$ cat config.mk
export PLATFORM = ihp-sg13g2
export DESIGN_NAME = neureka_stream_router
export DESIGN_NICKNAME = d
export VERILOG_FILES = /design/src/rtl/neureka_stream_router.sv
export SDC_FILE = /design/constraint.sdc
export NUM_CORES = 1
export LEC_CHECK = 0
export BUFFER_PORTS_ARGS = -buffer_cell sg13g2_buf_4
export CORE_AREA = 22 22 660 663
export DETAILED_ROUTE_END_ITERATION = 16
export DIE_AREA = 0 0 682 685
export HOLD_SLACK_MARGIN = 0.02
export PLACE_DENSITY_LB_ADDON = 0.15
export REMOVE_ABC_BUFFERS = 1
export SETUP_SLACK_MARGIN = 0.05
export SLEW_MARGIN = 20
export SYNTH_ARGS = -nofsm -noshare
export SYNTH_HDL_FRONTEND = slang
export SYNTH_SLANG_ARGS = --single-unit
$ cat constraint.sdc
create_clock -name clk_i -period 1.7 [get_ports clk_i]
set_input_delay 0 -clock clk_i [delete_from_list [all_inputs] [get_ports clk_i]]
set_output_delay 0 -clock clk_i [all_outputs]
set_load 0.02 [all_outputs]
$ cat src/rtl/neureka_stream_router.sv
// Descriptor-driven router: steers beats from the main or alternate load stream to one of NB_OUT consumers.
// Optional per-output handshake counters on stat_beats_o when NEUREKA_ROUTER_STATS_EN is defined.
module neureka_stream_router #(
  parameter int unsigned NB_OUT     = 4,
  parameter int unsigned DW         = 288,
  parameter int unsigned DESC_DEPTH = 4,
  parameter int unsigned LEN_W      = 16
) (
  input  logic                           clk_i,
  input  logic                           rst_ni,
  input  logic                           clear_i,
  input  logic                           enable_i,
  input  logic                           desc_valid_i,
  output logic                           desc_ready_o,
  input  logic [$clog2(NB_OUT):0]        desc_chan_i,
  input  logic                           desc_alt_i,
  input  logic [LEN_W-1:0]               desc_len_i,
  input  logic                           src_valid_i,
  output logic                           src_ready_o,
  input  logic [DW-1:0]                  src_data_i,
  input  logic [DW/8-1:0]                src_strb_i,
  input  logic                           alt_valid_i,
  output logic                           alt_ready_o,
  input  logic [DW-1:0]                  alt_data_i,
  input  logic [DW/8-1:0]                alt_strb_i,
  output logic [NB_OUT-1:0]              out_valid_o,
  input  logic [NB_OUT-1:0]              out_ready_i,
  output logic [NB_OUT*DW-1:0]           out_data_o,
  output logic [NB_OUT*DW/8-1:0]         out_strb_o,
  output logic                           busy_o,
  output logic                           done_o,
  output logic                           err_o
`ifdef NEUREKA_ROUTER_STATS_EN
  ,
  output logic [NB_OUT*32-1:0]           stat_beats_o
`endif
);

  localparam int unsigned CW = $clog2(NB_OUT) + 1;
  localparam int unsigned SW = DW / 8;
  localparam int unsigned PW = $clog2(DESC_DEPTH);

  typedef enum logic {IDLE, ROUTE} state_t;

  state_t           state, state_nxt;
  logic [CW-1:0]    fifo_chan [DESC_DEPTH];
  logic             fifo_alt  [DESC_DEPTH];
  logic [LEN_W-1:0] fifo_len  [DESC_DEPTH];
  logic [PW-1:0]    wr_ptr, rd_ptr;
  logic [PW:0]      count;
  logic             full, empty, push, pop, retire;
  logic [CW-1:0]    chan_q;
  logic             alt_q;
  logic [LEN_W-1:0] cnt_q;
  logic             done_q, err_q;
  logic             active, bad, tgt_ready, sel_valid, sel_ready, hs;
  logic [DW-1:0]    sel_data;
  logic [SW-1:0]    sel_strb;

  assign full         = (count == (PW+1)'(DESC_DEPTH));
  assign empty        = (count == '0);
  assign push         = desc_valid_i && !full;
  assign desc_ready_o = !full;
  assign busy_o       = (state == ROUTE) || !empty;
  assign done_o       = done_q;
  assign err_o        = err_q;

  always_ff @(posedge clk_i) begin
    if (push) begin
      fifo_chan[wr_ptr] <= desc_chan_i;
      fifo_alt[wr_ptr]  <= desc_alt_i;
      fifo_len[wr_ptr]  <= desc_len_i;
    end
  end

  always_comb begin
    sel_valid = alt_q ? alt_valid_i : src_valid_i;
    sel_data  = alt_q ? alt_data_i  : src_data_i;
    sel_strb  = alt_q ? alt_strb_i  : src_strb_i;
    bad       = (chan_q >= CW'(NB_OUT));
    active    = (state == ROUTE) && (cnt_q != '0);
    // an out-of-range channel matches no output, so the drain keeps ready high
    tgt_ready = bad;
    for (int unsigned i = 0; i < NB_OUT; i++) begin
      if (chan_q == CW'(i)) tgt_ready = out_ready_i[i];
    end
    sel_ready   = active && enable_i && tgt_ready;
    hs          = sel_valid && sel_ready;
    src_ready_o = sel_ready && !alt_q;
    alt_ready_o = sel_ready && alt_q;
  end

  always_comb begin
    out_valid_o = '0;
    out_data_o  = '0;
    out_strb_o  = '0;
    for (int unsigned i = 0; i < NB_OUT; i++) begin
      if (active && !bad && chan_q == CW'(i)) begin
        out_valid_o[i]         = sel_valid && enable_i;
        out_data_o[i*DW +: DW] = sel_data;
        out_strb_o[i*SW +: SW] = sel_strb;
      end
    end
  end

  always_comb begin
    state_nxt = state;
    pop       = 1'b0;
    retire    = 1'b0;
    unique case (state)
      IDLE: begin
        if (!empty && enable_i) begin
          pop       = 1'b1;
          state_nxt = ROUTE;
        end
      end
      ROUTE: begin
        if (enable_i && (cnt_q == '0 || (hs && cnt_q == LEN_W'(1)))) begin
          retire = 1'b1;
          if (!empty) pop = 1'b1;
          else        state_nxt = IDLE;
        end
      end
      default: state_nxt = IDLE;
    endcase
  end

  always_ff @(posedge clk_i or negedge rst_ni) begin
    if (!rst_ni) begin
      state  <= IDLE;
      wr_ptr <= '0;
      rd_ptr <= '0;
      count  <= '0;
      chan_q <= '0;
      alt_q  <= 1'b0;
      cnt_q  <= '0;
      done_q <= 1'b0;
      err_q  <= 1'b0;
    end else if (clear_i) begin
      state  <= IDLE;
      wr_ptr <= '0;
      rd_ptr <= '0;
      count  <= '0;
      chan_q <= '0;
      alt_q  <= 1'b0;
      cnt_q  <= '0;
      done_q <= 1'b0;
      err_q  <= 1'b0;
    end else begin
      state  <= state_nxt;
      done_q <= retire;
      if (push) wr_ptr <= wr_ptr + PW'(1);
      if (pop)  rd_ptr <= rd_ptr + PW'(1);
      count <= count + (PW+1)'(push) - (PW+1)'(pop);
      // a pop on the last beat reloads the counter, so chaining has no bubble
      if (pop) begin
        chan_q <= fifo_chan[rd_ptr];
        alt_q  <= fifo_alt[rd_ptr];
        cnt_q  <= fifo_len[rd_ptr];
        if (fifo_chan[rd_ptr] >= CW'(NB_OUT)) err_q <= 1'b1;
      end else if (hs) begin
        cnt_q <= cnt_q - LEN_W'(1);
      end
    end
  end

`ifdef NEUREKA_ROUTER_STATS_EN
  logic [31:0] stat_q [NB_OUT];

  always_ff @(posedge clk_i or negedge rst_ni) begin
    if (!rst_ni) begin
      for (int unsigned i = 0; i < NB_OUT; i++) stat_q[i] <= '0;
    end else if (clear_i) begin
      for (int unsigned i = 0; i < NB_OUT; i++) stat_q[i] <= '0;
    end else begin
      for (int unsigned i = 0; i < NB_OUT; i++) begin
        if (hs && !bad && chan_q == CW'(i)) stat_q[i] <= stat_q[i] + 32'd1;
      end
    end
  end

  always_comb begin
    stat_beats_o = '0;
    for (int unsigned i = 0; i < NB_OUT; i++) stat_beats_o[i*32 +: 32] = stat_q[i];
  end
`endif

endmodule

* Word-level counts from Yosys, hierarchy flattened
Memories as Yosys holds them, arrays and structs flattened.
Cells that the tools add are included.
** Word-level totals
- Memories kept :: 3
- Flip-flop bits (word level) :: 30
- Memory bits (writable) :: 80
- Word-level logic and storage cells :: 102
** Memories
- fifo_len :: words 4, bits a word 16, rd ports 1, clocked after Yosys merged registers in 0, wr ports 1, line 48 : logic [LEN_W-1:0] fifo_len [DESC_DEPTH];
- fifo_chan :: words 4, bits a word 3, rd ports 1, clocked after Yosys merged registers in 0, wr ports 1, line 46 : logic [CW-1:0] fifo_chan [DESC_DEPTH];
- fifo_alt :: words 4, bits a word 1, rd ports 1, clocked after Yosys merged registers in 0, wr ports 1, line 47 : logic fifo_alt [DESC_DEPTH];
** Operators by class
- Equal/unequal tests :: 5
- Muxes and demuxes :: 46
- Reductions and logical operators :: 31
- $add $sub $neg :: 5
- Bitwise operators :: 1
- Magnitude comparators :: 2
** Operators with widths (count)
- $mux W288 :: 5
- $mux W36 :: 5
- $mux W16 :: 3
- $mux W1 :: 24
- $eq A16 B1 Y1 const B :: 1
- $logic_and A1 B1 Y1 :: 16
- $logic_not A16 Y1 :: 1
- $reduce_bool A16 Y1 :: 1
- $sub A16 B1 Y16 const B :: 1
- $mux W3 :: 3
- $mux W2 :: 4
- $eq A3 B2 Y1 const B :: 2
- $ge A3 B3 Y1 const B :: 2
- $logic_not A3 Y1 :: 2
- $reduce_bool A2 Y1 :: 3
- $add A2 B1 Y2 const B :: 2
- $logic_not A1 Y1 :: 4
- $pmux W1 S2 :: 2
- $add A3 B1 Y3 :: 1
- $eq A3 B1 Y1 const B :: 1
- $eq A3 B3 Y1 const B :: 1
- $reduce_bool A3 Y1 :: 1
- $sub A3 B1 Y3 :: 1
- $logic_or A1 B1 Y1 :: 2
- other kinds (2) :: 2

* Longest topological paths before layout
Gate-level depths: netlist of run 1.
- Depth in word-level cells :: 14
- Depth in mapped cells :: 11

* Worst setup path before layout of run 1
OpenSTA, ideal clock, no wires.
- Kind :: flip-flop to flip-flop
- Start :: reg cnt_q[2]
- End :: reg count[2]
- Path buffers :: 3
- Cell stages (with the launch flop) :: 11
- Arrival time :: 1.362 ns
- Clock period less this slack :: 1.480 ns
- Path slack :: 0.220 ns
- Path through :: dfrbpq_1 or4_1 buf_4 or4_1 buf_4 nor4_2 nor2_2 a21oi_2 buf_8 mux2_1 a21o_1
** On the way
- Cells in the longest elaborated chain, start to end :: 12
** RTL lines
- start: declaration :: line 54 : logic [LEN_W-1:0] cnt_q;
- start signal: assignment :: line 159 : cnt_q <= fifo_len[rd_ptr];
- start signal: assignment :: line 162 : cnt_q <= cnt_q - LEN_W'(1);
- $reduce_bool A16 Y1 :: line 81 : active = (state == ROUTE) && (cnt_q != '0);
- $logic_and A1 B1 Y1 :: line 81
- $logic_and A1 B1 Y1 (2 in a row) :: line 87 : sel_ready = active && enable_i && tgt_ready;
- $logic_and A1 B1 Y1 :: line 88 : hs = sel_valid && sel_ready;
- $logic_and A1 B1 Y1 :: line 118 : if (enable_i && (cnt_q == '0 || (hs && cnt_q == LEN_W'(1)))) begin
- $logic_or A1 B1 Y1 (*) :: line 118
- $logic_and A1 B1 Y1 (*) :: line 118
- $mux W1 (*) :: line 118
- $pmux W1 S2 (*) :: line 110 : unique case (state)
- $sub A3 B1 Y3 (*) :: line 154 : count <= count + (PW+1)'(push) - (PW+1)'(pop);
- $mux W3 (*) :: line 139 : end else if (clear_i) begin
- end signal: assignment :: line 154
- end: declaration :: line 50 : logic [PW:0] count;
Every way passes the cells marked *; elsewhere a longest branch is shown, timed or not.
A chain may end at the register's enable or synchronous reset.

* Worst setup path after layout of run 1
- Start :: reg cnt_q[11]
- End :: out out_data_o[992]
** On the way
- Cells in the longest elaborated chain, start to end :: 5
** RTL lines
- $reduce_bool A16 Y1 :: line 81
- $logic_and A1 B1 Y1 :: line 81
- $logic_and A1 B1 Y1 (2 in a row) :: line 98 : if (active && !bad && chan_q == CW'(i)) begin
- $mux W288 :: line 98
- end: declaration :: line 28 : output logic [NB_OUT*DW-1:0] out_data_o,
No other way between the ends.

==> results of run 1 <==
==> per-layer routing <==
layer,global-route usage (%),share of wire [%]
Metal5,0,0.17
Metal4,0.750,2.8
Metal3,17.7,49
Metal2,22.5,48
==> final timing paths <==
| kind | cells past startpoint | to | slack (ps) | startpoint |
|---|---|---|---|---|
| max in group asynchronous | 4 | rd_ptr[0] | 640 | rst_ni |
| min in group asynchronous | 2 | err_o | 410 | rst_ni |
| max | 15 | out_data_o[992] | -180 | cnt_q[11] |
| min | 5 | count[1] | 120 | desc_valid_i |
| max reg2reg | 12 | cnt_q[12] | -40 | cnt_q[11] |
| min reg2reg | 2 | cnt_q[15] | 320 | cnt_q[15] |
==> report_power, final <==
part	switching, mW	internal [mW]
clock	0.813	1.45
sequential	0.353	4.66
combinational	8.52	10.5
==> cells in the final DEF, fill, tap and decap left out, types with 3 or more instances in the layout <==
master and n:
nand2b_1 3, nor4_1 3, or4_1 5, and2_2 27, mux4_1 20, buf_2 85
nand2_1 18, buf_8 304, nor3_1 13, buf_16 199, nor2b_2 299, xnor2_1 14
tiehi 80, dlygate4sd3_1 23, nor4_2 3, mux2_2 20, inv_1 18, buf_4 1843
or2_1 3, nor2_2 5, dfrbpq_1 109, mux2_1 387, nand3_1 10, and2_1 628
o21ai_1 18, nand4_1 3, antennanp 8, buf_1 201, a21oi_1 25, nor2_1 13
nor2b_1 353
==> repair_timing <==
action | in CTS | in global routing
pin swaps | 8 | 7
setup endpoints to repair | 1300 | 1328
setup buffers | 63 | 56
hold endpoints to repair | 87 | 0
resized for setup | 533 | 520
hold buffers | 23 | 0
==> cell type report <==
type | instances | area share [%]
Antenna cell | 8 | 0.0586
Clock buffer | 17 | 1.04
Clock inverter | 2 | 0.0146
Inverter | 16 | 0.117
Multi-Input combinational cell | 1882 | 30.5
Sequential cell | 110 | 7.25
Tie cell | 80 | 0.781
Timing Repair Buffer | 2638 | 60.2
==> cell families after synthesis <==
| family | share of synthesized area (%) |
|---|---|
| AOI/OAI and AO/OA | 1.39 |
| xor gates and xnor gates | 0.656 |
| other | 0.0234 |
| DFF | 17.4 |
| and+or+nand+nor | 40.9 |
| muxes | 26.3 |
| buffers and inverters | 13.3 |
==> worst max-delay path, stage by stage, from the launching register on <==
cell and delay, ps:
dfrbpq_1 170, or4_1 210, or4_1 230, nor4_2 160
buf_2 120, nor2_2 40, nand3_1 50, buf_4 120
buf_16 90, buf_8 70, buf_8 60, buf_16 60
buf_16 60, buf_1 70, nor2b_1 40, buf_4 90
==> flip-flops by register name, indices dropped and copies added (netlist names) <==
| register | flops |
|---|---|
| chan_q | 3 |
| err_o | 1 |
| cnt_q | 16 |
| done_o | 1 |
| rd_ptr | 2 |
| fifo_alt | 4 |
| count | 3 |
| alt_q | 1 |
| wr_ptr | 2 |
| state | 1 |
| fifo_len | 64 |
| fifo_chan | 12 |
==> summary.md, run 1 <==
| Metric | Value |
|---|---|
| Final period util | `110%` |
| Synthesis-stage register bit count | `110` |
| First-pass GRT wire length | `453000 um` |
| Hold Path Class | `in2reg` |
| Later-pin clock latency in the skew report | `240 ps` |
| Core ar. | `408000 sq um` |
| Largest net degree at the start of global routing | `17` |
| # Max-Cap Violations | `0` |
| Most frequent cell after synthesis | `and2_1` |
| Pins over their fanout limit | `1` |
| Tap cell count | `0` |
| Primary FF master, synth | `dfrbpq_1` |
| Post-synth top area cell | `mux2_1` |
| PwrDens | `354 nW/um^2` |
| Vias in the first global route | `27.7k` |
| Layout cell share with drive strength beyond 1 | `58.8%` |
| Outcome | `finished with violations` |
| DIE HEIGHT | `685 um` |
| Clk root buf | `buf_16` |
| Top cell type's share of synthesized area | `23.8%` |
| Final hold vios | `0` |
| Crit path arrival time | `1880 ps` |
| TritonRoute pass-1 iters | `5` |
| Max VDD drop | `6830 uV` |
| Routed WL | `384000 um` |
| Cells after Synth | `2238` |
| Placed insts | `4596` |
| Max Clock Freq | `533 MHz` |
| Nets | `5424` |
| Tot GR Track Use | `10.1%` |
| Final instance area | `74300 sq um` |
| Tot Pwr | `26.3 mW` |
| RSZ-0062 raised after global routing | `true` |
| Vias per Instance | `5.55` |
| Starting Density | `7.61%` |
| Vias | `26.4k` |
| GP Congestion | `0.667` |
| Layout Utilization | `18.2%` |
| # DRC | `0` |
| WL Metal2 | `186000 um` |
| Area of the multi-input gates | `22700 sq um` |
| Yosys warns | `1` |
| Hold Slack | `124 ps` |
| Clock sinks | `110` |
| Die area | `467000 sq um` |
| Slew HR | `84.1%` |
| LEAKAGE | `21700 nW` |
| Longest Clk Path Bufs | `2` |
| Post-synthesis instance area | `31000 sq um` |
| Library cells used by synthesis | `35` |
| Clock transition at path regs | `30 ps` |
| Final cell count without fillers | `4753` |
| Wirelength per Cell | `80.9 um` |
| Register area | `5390 sq um` |
| Pre-CTS setup slack | `-288 ps` |
| Port-buffer cells | `1984` |
| TNS Setup | `-113730 ps` |
| Antenna violation net count after detailed routing | `0` |
| Fin worst setup slack | `-177 ps` |
| Final setup vio count | `1280` |
| FP Rows | `169` |
| Placed cell area | `63000 sq um` |
| Worst Path Required | `1700 ps` |
| H-tree lvl count | `4` |
| Max Clock Skew | `19.2 ps` |
| Num CTS Buffers | `17` |
| Metal3 WL | `187000 um` |
| DRT iter0 DRCs | `1786` |
| Slew Limit Fails | `0` |
| Metal4 routed WL | `10700 um` |
| Area Overhead vs Synth | `140%` |
| Setup crit end kind | `primary output` |
| Setup Crit Path Kind | `reg2out` |
| Post-synth top cells | `and2_1 (655), nor2b_1 (652), mux2_1 (406), buf_8 (112), dfrbpq_1 (110)` |
| Synth Area per Inst | `13.8 sq um` |
| Initial antenna violation count | `52` |
| Failing checks | `fanout limit, setup timing` |
| CP Max Fanout | `5` |
| DP HPWL | `360000 um` |
| Worst-margin pin slew | `400 ps` |
| Top cells by area, synth | `mux2_1 (24%), and2_1 (19%), nor2b_1 (19%)` |
| FILL cells | `29.7k` |
| Total grt overflow | `0` |
| Final min period | `1880 ps` |
| Seq/Total Area, Yosys | `17.4%` |
| Num ports | `1985` |
| Die span in x | `682 um` |
| CTS tree | `built` |
| Startpoint types | `flop` |
No activity file was read; power rests on OpenSTA's default activity.
==> run 2, diff against run 1 <==
Settings changed: SKIP_CTS_REPAIR_TIMING set to 1.
==> run 2 against run 1 <==
Compared with the run above: the run still ends with fanout limit, setup timing unresolved; die area is the same; largest power group unchanged; count of clock-buffer cells in the layout did not move; clock power about the same; first-iteration DRC count grew 1.8%; sequential share of layout area increased by 0.66 points; cell area decreased by 8.4%; hold slack is essentially flat; critical endpoint is now out_data_o[10]; sequential power about the same.
==> summary.md, run 2 (synthesized netlist as in run 1, its figures left out) <==
| Metric | Value |
|---|---|
| Outcome | `finished with violations (unchanged)` |
| Failing checks | `fanout limit, setup timing (unchanged)` |
| Vias | `26.3k (was 26.4k)` |
| Placed cell area | `63000 sq um (unchanged)` |
| Metal4 routed WL | `10400 um (was 10700 um)` |
| Final period util | `108% (was 110%)` |
| LEAKAGE | `21900 nW (was 21700 nW)` |
| Sequential Power Share | `19.9% (was 19.1%)` |
| Nets | `5367 (was 5424)` |
| Max VDD drop | `8630 uV (was 6830 uV)` |
| FP Rows | `169 (unchanged)` |
| Hold Crit Start | `desc_valid_i (unchanged)` |
| Tot GR Track Use | `10.1% (about the same)` |
| Commonest non-fill, non-tap cell in the layout | `buf_4 (unchanged)` |
| Top Metal Used | `Metal5 (unchanged)` |
| Hold Path Class | `in2reg (unchanged)` |
| Starting Density | `7.61% (unchanged)` |
| Worst hold path depth | `5 (unchanged)` |
| Pint | `15.7 mW (was 16.6 mW)` |
| Final setup vio count | `1010 (was 1280)` |
| DP HPWL | `360000 um (unchanged)` |
| H-tree lvl count | `4 (unchanged)` |
| CTS tree | `built (unchanged)` |
| First-pass GRT wire length | `451000 um (was 453000 um)` |
| Final instance area | `68100 sq um (was 74300 sq um)` |
| Longest Clk Path Bufs | `2 (unchanged)` |
| CP Max Fanout | `7 (was 5)` |
| DRT iter0 DRCs | `1818 (was 1786)` |
| Crit path arrival time | `1830 ps (was 1880 ps)` |
| Die span in x | `682 um (unchanged)` |
| Clock power frac | `9.0% (was 8.7%)` |
| Largest register FFs | `64 (unchanged)` |
| R2R cell count | `9 (was 12)` |
| Core ar. | `408000 sq um (unchanged)` |
| Biggest register | `fifo_len (unchanged)` |
| DIE HEIGHT | `685 um (unchanged)` |
| Layout cell share with drive strength beyond 1 | `52.4% (was 58.8%)` |
| Final min period | `1830 ps (was 1880 ps)` |
| FF-to-FF End | `cnt_q[15] (was cnt_q[12])` |
| Setup crit end kind | `primary output (unchanged)` |
| WL Metal2 | `186000 um (about the same)` |
| Net load switching power | `9.53 mW (was 9.68 mW)` |
| Vias in the first global route | `27.3k (was 27.7k)` |
| Area Overhead vs Synth | `120% (was 140%)` |
| Wirelength per Cell | `81.6 um (was 80.9 um)` |
| Worst Hold End | `count[1] (unchanged)` |
| Pins over their fanout limit | `1 (unchanged)` |
| Metal3 WL | `186000 um (was 187000 um)` |
| Startpoint types | `flop (unchanged)` |
| # Max-Cap Violations | `0 (unchanged)` |
| Tot Pwr | `25.3 mW (was 26.3 mW)` |
| GP Congestion | `0.667 (unchanged)` |
| Num ports | `1985 (unchanged)` |
| Switch share | `37.7% (was 36.8%)` |
| Vias per Instance | `5.60 (was 5.55)` |
| Max Clock Skew | `19.1 ps (was 19.2 ps)` |
| Slew HR | `82.3% (was 84.1%)` |
| Crit. Startpoint | `cnt_q[4] (was cnt_q[11])` |
| Largest net degree at the start of global routing | `17 (unchanged)` |
| Num CTS Buffers | `17 (unchanged)` |
| Most frequent cells in the layout | `buf_4 (1981), and2_1 (635), nor2b_1 (592) (was buf_4 (1843), and2_1 (628), mux2_1 (387))` |
| Max Clock Freq | `546 MHz (was 533 MHz)` |
| # DRC | `0 (unchanged)` |
| Comb pwr share | `71.1% (was 72.3%)` |
| Total grt overflow | `0 (unchanged)` |
| Clock sinks | `110 (unchanged)` |
| Worst Path Required | `1700 ps (about the same)` |
| R2r startpoint | `chan_q[1] (was cnt_q[11])` |
| Internal reg-to-reg setup slack | `-60 ps (was -40 ps)` |
| Tap cell count | `0 (unchanged)` |
| Largest regs | `fifo_len (64), cnt_q (16), fifo_chan (12) (unchanged)` |
| PwrDens | `371 nW/um^2 (was 354 nW/um^2)` |
| Port-buffer cells | `1984 (unchanged)` |
| Antenna violation net count after detailed routing | `0 (unchanged)` |
| Worst-margin pin slew | `444 ps (was 400 ps)` |
| Initial antenna violation count | `52 (unchanged)` |
| TritonRoute pass-1 iters | `5 (unchanged)` |
| RSZ-0062 raised after global routing | `true (unchanged)` |
| Clock transition at path regs | `30 ps (about the same)` |
| Slew Limit Fails | `0 (unchanged)` |
| Fin worst setup slack | `-131 ps (was -177 ps)` |
| Clk root buf | `buf_16 (unchanged)` |
| Final hold vios | `0 (unchanged)` |
| Routed WL | `383000 um (was 384000 um)` |
| Setup Crit Path Kind | `reg2out (unchanged)` |
| Die area | `467000 sq um (unchanged)` |
| Later-pin clock latency in the skew report | `240 ps (about the same)` |
==> run 2: cell count changes in the layout (fill, tap and decap cells not counted), moves of 24 or more <==
cell / before / now
buf_1: 201 / 225
buf_4: 1843 / 1981
buf_16: 199 / 94
nor2b_2: 299 / 60
buf_8: 304 / 187
nor2b_1: 353 / 592
==> run 2: worst max-delay path by stage <==
stage	to	slack, ps	depth (start not counted)
after CTS	out_data_o[929]	-580	11
final	out_data_o[10]	-130	13
after floorplan	out_data_o[287]	-10070	6
after global routing	out_data_o[1079]	-360	13
after detailed placement	out_data_o[929]	-290	11
after global placement	out_data_o[929]	-310	11
==> run 2: per-stage QoR <==
stage	cells	worst slack [ps]	utilization (%)	TNS [ps]	hold WS, ps
finish	4694	-131	16.7	-60610	124
CTS	4615	-585	15.7	-338880	-84.3
global placement	4596	-313	15.5	-46480	179
detailed placement	4596	-288	15.5	-40530	179
floorplan	2088	-10070	-	-	52.7
global route	4692	-359	16.7	-330980	102
==> run 2: power by group through the flow <==
stage	Clock [mW]	Sequential (mW)	Combinational (mW)
2_1_floorplan	0	5.19	6.46
4_1_cts	2.30	5.01	16.0
6_report	2.28	5.01	18.0
5_1_grt	2.40	5.07	19.1
3_5_place_dp	0	5.04	15.9
3_3_place_gp	0	5.04	16.0
==> run 2: per-layer routing <==
metal   track usage [%]  vias to the layer above
Metal5                0                        -
Metal4            0.720                       84
Metal3             17.7                      654
Metal2             22.4                    13500
Metal1                -                    12000
==> run 2: worst max-delay path, stage by stage (launching register included) <==
cell and delay [ps]:
dfrbpq_1 170, or4_1 210, or4_1 220, nor4_2 120, nand2b_2 140, nor4_2 50
buf_8 100, buf_16 90, buf_16 90, buf_4 80, buf_16 70, buf_8 70
and2_1 80, buf_4 90
==> run 2: final cells by class <==
cell class	instances	area [sq um]
Antenna cell	6	32.7
Sequential cell	110	5390
Clock inverter	2	10.9
Fill cell	30100	339000
Clock buffer	17	771
Tie cell	80	581
Multi-Input combinational cell	1882	21800
Inverter	16	87.1
Timing Repair Buffer	2581	39500
==> run 3, diff against run 2 <==
Settings changed: BUFFER_PORTS_ARGS -buffer_cell sg13g2_buf_4 to not set, CORE_AREA 22 22 660 663 to 22 22 661 664, DIE_AREA 0 0 682 685 to 0 0 683 686, DONT_BUFFER_PORTS set to 1, PLACE_DENSITY_LB_ADDON 0.15 to not set.
==> run 3 against run 2 <==
Compared with the run above: the run ends with hold timing, fanout limit, setup timing unresolved; core utilization down 3.4 points; sequential share of layout area up 2.0 points; critical path depth down 1; register-to-register slack worse by 220 ps; non-clock buffer count down 1164; sequential power about the same; worst setup slack worse by 160 ps; first-iteration DRC count up 24%; routed wire length up 6.2%; critical path type unchanged; largest cell class unchanged; clock skew down 10 ps; total power down 7.8%; final cell count down 24%.
==> summary.md, run 3 (synthesized netlist as in run 1, its figures left out) <==
| Metric | Value |
|---|---|
| Vias in the first global route | `22.1k (was 27.3k)` |
| Largest net degree at the start of global routing | `31 (was 17)` |
| Worst Path Required | `1700 ps (about the same)` |
| Total grt overflow | `0 (unchanged)` |
| Register area | `5390 sq um (about the same)` |
| Max Clock Skew | `8.69 ps (was 19.1 ps)` |
| Vias | `23.2k (was 26.3k)` |
| Area of the multi-input gates | `22000 sq um (was 21800 sq um)` |
| Layout Utilization | `13.4% (was 16.7%)` |
| Nets | `4203 (was 5367)` |
| Max Clock Freq | `502 MHz (was 546 MHz)` |
| Commonest non-fill, non-tap cell in the layout | `buf_8 (was buf_4)` |
| Setup Crit Path Kind | `reg2out (unchanged)` |
| Num ports | `1985 (unchanged)` |
| CP Max Fanout | `8 (was 7)` |
| Worst-margin pin slew | `531 ps (was 444 ps)` |
| Slew Limit Fails | `0 (unchanged)` |
| # DRC | `0 (unchanged)` |
| Final hold vios | `31 (was 0)` |
| Slowest stage delay, CP | `240 ps (was 220 ps)` |
| Tot GR Track Use | `10.6% (was 10.1%)` |
| Metal3 WL | `181000 um (was 186000 um)` |
| FILL cells | `30.0k (was 30.1k)` |
| CTS tree | `built (unchanged)` |
| # Max-Cap Violations | `0 (unchanged)` |
| Max VDD drop | `12000 uV (was 8630 uV)` |
| Final period util | `117% (was 108%)` |
| Setup crit end kind | `primary output (unchanged)` |
| TritonRoute pass-1 iters | `5 (unchanged)` |
| Longest Clk Path Bufs | `2 (unchanged)` |
| Vias per Instance | `6.48 (was 5.60)` |
| Hold Slack | `-77.1 ps (was 124 ps)` |
| FF-to-FF End | `rd_ptr[1] (was cnt_q[15])` |
| Metal4 routed WL | `21900 um (was 10400 um)` |
| Die area | `469000 sq um (was 467000 sq um)` |
| WL Metal2 | `198000 um (was 186000 um)` |
| Layout cell share with drive strength beyond 1 | `41.1% (was 52.4%)` |
| Later-pin clock latency in the skew report | `220 ps (was 240 ps)` |
| RSZ-0062 raised after global routing | `true (unchanged)` |
| Starting Density | `7.59% (was 7.61%)` |
| FP Rows | `169 (unchanged)` |
| Slew HR | `78.8% (was 82.3%)` |
| Crit path arrival time | `1990 ps (was 1830 ps)` |
| Outcome | `finished with violations (unchanged)` |
| Largest register FFs | `64 (unchanged)` |
| Crit path cell chain | `or4_1 -> or4_1 -> nor4_2 -> buf_2 -> nor2_2 -> nand3_1 -> buf_8 -> buf_8 -> buf_4 -> buf_1 -> nor2b_1 -> buf_8 (was or4_1 -> or4_1 -> nor4_2 -> nand2b_2 -> nor4_2 -> buf_8 -> buf_16 -> buf_16 -> buf_4 -> buf_16 -> buf_8 -> and2_1 -> buf_4)` |
| R2r startpoint | `cnt_q[11] (was chan_q[1])` |
| Port-buffer cells | `0 (was 1984)` |
| Clock sinks | `110 (unchanged)` |
| DIE HEIGHT | `686 um (was 685 um)` |
| Core ar. | `408000 sq um (about the same)` |
| Crit-path slowest cell | `or4_1 (unchanged)` |
| Clock transition at path regs | `30 ps (about the same)` |
| Failing checks | `hold timing, fanout limit, setup timing (was fanout limit, setup timing)` |
| Tap cell count | `0 (unchanged)` |
| H-tree lvl count | `4 (unchanged)` |
| Biggest register | `fifo_len (unchanged)` |
| Pins over their fanout limit | `4 (was 1)` |
| GP Congestion | `0.861 (was 0.667)` |
| Fin worst setup slack | `-292 ps (was -131 ps)` |
| Pre-CTS setup slack | `-448 ps (was -288 ps)` |
| Clk root buf | `buf_16 (unchanged)` |
| Hold Path Class | `in2async (was in2reg)` |
| Num CTS Buffers | `17 (unchanged)` |
| Most frequent cells in the layout | `buf_8 (694), nor2b_1 (626), and2_1 (463) (was buf_4 (1981), and2_1 (635), nor2b_1 (592))` |
| Wirelength per Cell | `113 um (was 81.6 um)` |
| DP HPWL | `382000 um (was 360000 um)` |
| Final min period | `1990 ps (was 1830 ps)` |
| First-pass GRT wire length | `459000 um (was 451000 um)` |
| Final setup vio count | `1314 (was 1010)` |
| DRT iter0 DRCs | `2260 (was 1818)` |
| Worst path most repeated cell | `buf_8 (was buf_16)` |
| Area Overhead vs Synth | `75.9% (was 120%)` |
| Internal reg-to-reg setup slack | `-280 ps (was -60 ps)` |
| Initial antenna violation count | `136 (was 52)` |
| Antenna violation net count after detailed routing | `0 (unchanged)` |
| LEAKAGE | `22700 nW (was 21900 nW)` |
| PwrDens | `427 nW/um^2 (was 371 nW/um^2)` |
| Routed WL | `407000 um (was 383000 um)` |
| Largest regs | `fifo_len (64), cnt_q (16), fifo_chan (12) (unchanged)` |
| R2R cell count | `13 (was 9)` |
| Startpoint types | `flop (unchanged)` |
| Die span in x | `683 um (was 682 um)` |
## run 3: metrics by stage
step / setup TNS [ps] / hold WS (ps) / total power, mW / cells / cell area (sq um)
3_3_place_gp: -121980 / 71.9 / 20.5 / 3457 / 51300
5_1_grt: -430830 / 39.2 / 24.5 / 3549 / 54300
2_1_floorplan: - / 52.7 / 11.7 / 2088 / 27500
3_5_place_dp: -119440 / 73.0 / 20.6 / 3459 / 51300
4_1_cts: -403430 / -174 / 22.8 / 3478 / 52100
6_report: -232590 / -77.1 / 23.3 / 3586 / 54500
## run 3: how the worst max path moves through the flow
stage | from | end | slack (ps)
finish | cnt_q[11] | out_data_o[953] | -290
global route | cnt_q[9] | out_data_o[148] | -430
CTS | cnt_q[3] | out_data_o[269] | -690
detailed placement | cnt_q[3] | out_data_o[269] | -450
global placement | cnt_q[3] | out_data_o[269] | -440
floorplan | cnt_q[2] | out_data_o[287] | -10070
## run 3: area by class of cell
| cell class | instances | share of cell area, % |
|---|---|---|
| diodes | 62 | 0.619 |
| clock buffers | 17 | 1.41 |
| clock inverters | 2 | 0.0200 |
| inverters | 16 | 0.160 |
| multi-input cells | 1882 | 40.3 |
| flip-flops and latches | 110 | 9.89 |
| tie cells | 80 | 1.07 |
| repair buffers | 1417 | 46.6 |
## run 3: worst max-delay path, delay by kind of cell (launching register included)
family                 cells  cell delay (ps)
buffers and inverters      6              720
DFF                        1              170
and+or+nand+nor            6              890
## run 3: power by group
part           switching, mW  internal (mW)  total (mW)
registers              0.355           4.66        5.02
logic                   8.55           7.51        16.1
clock network          0.731           1.45        2.20
total                   9.64           13.6        23.3
## run 3: per-layer routing
metal | up-vias | GRT usage (%) | part of all wire (%)
Metal1 | 9803 | - | -
Metal2 | 11700 | 23.8 | 49
Metal3 | 1399 | 17.4 | 45
Metal4 | 380 | 1.77 | 5.4
Metal5 | - | 0.307 | 1.5
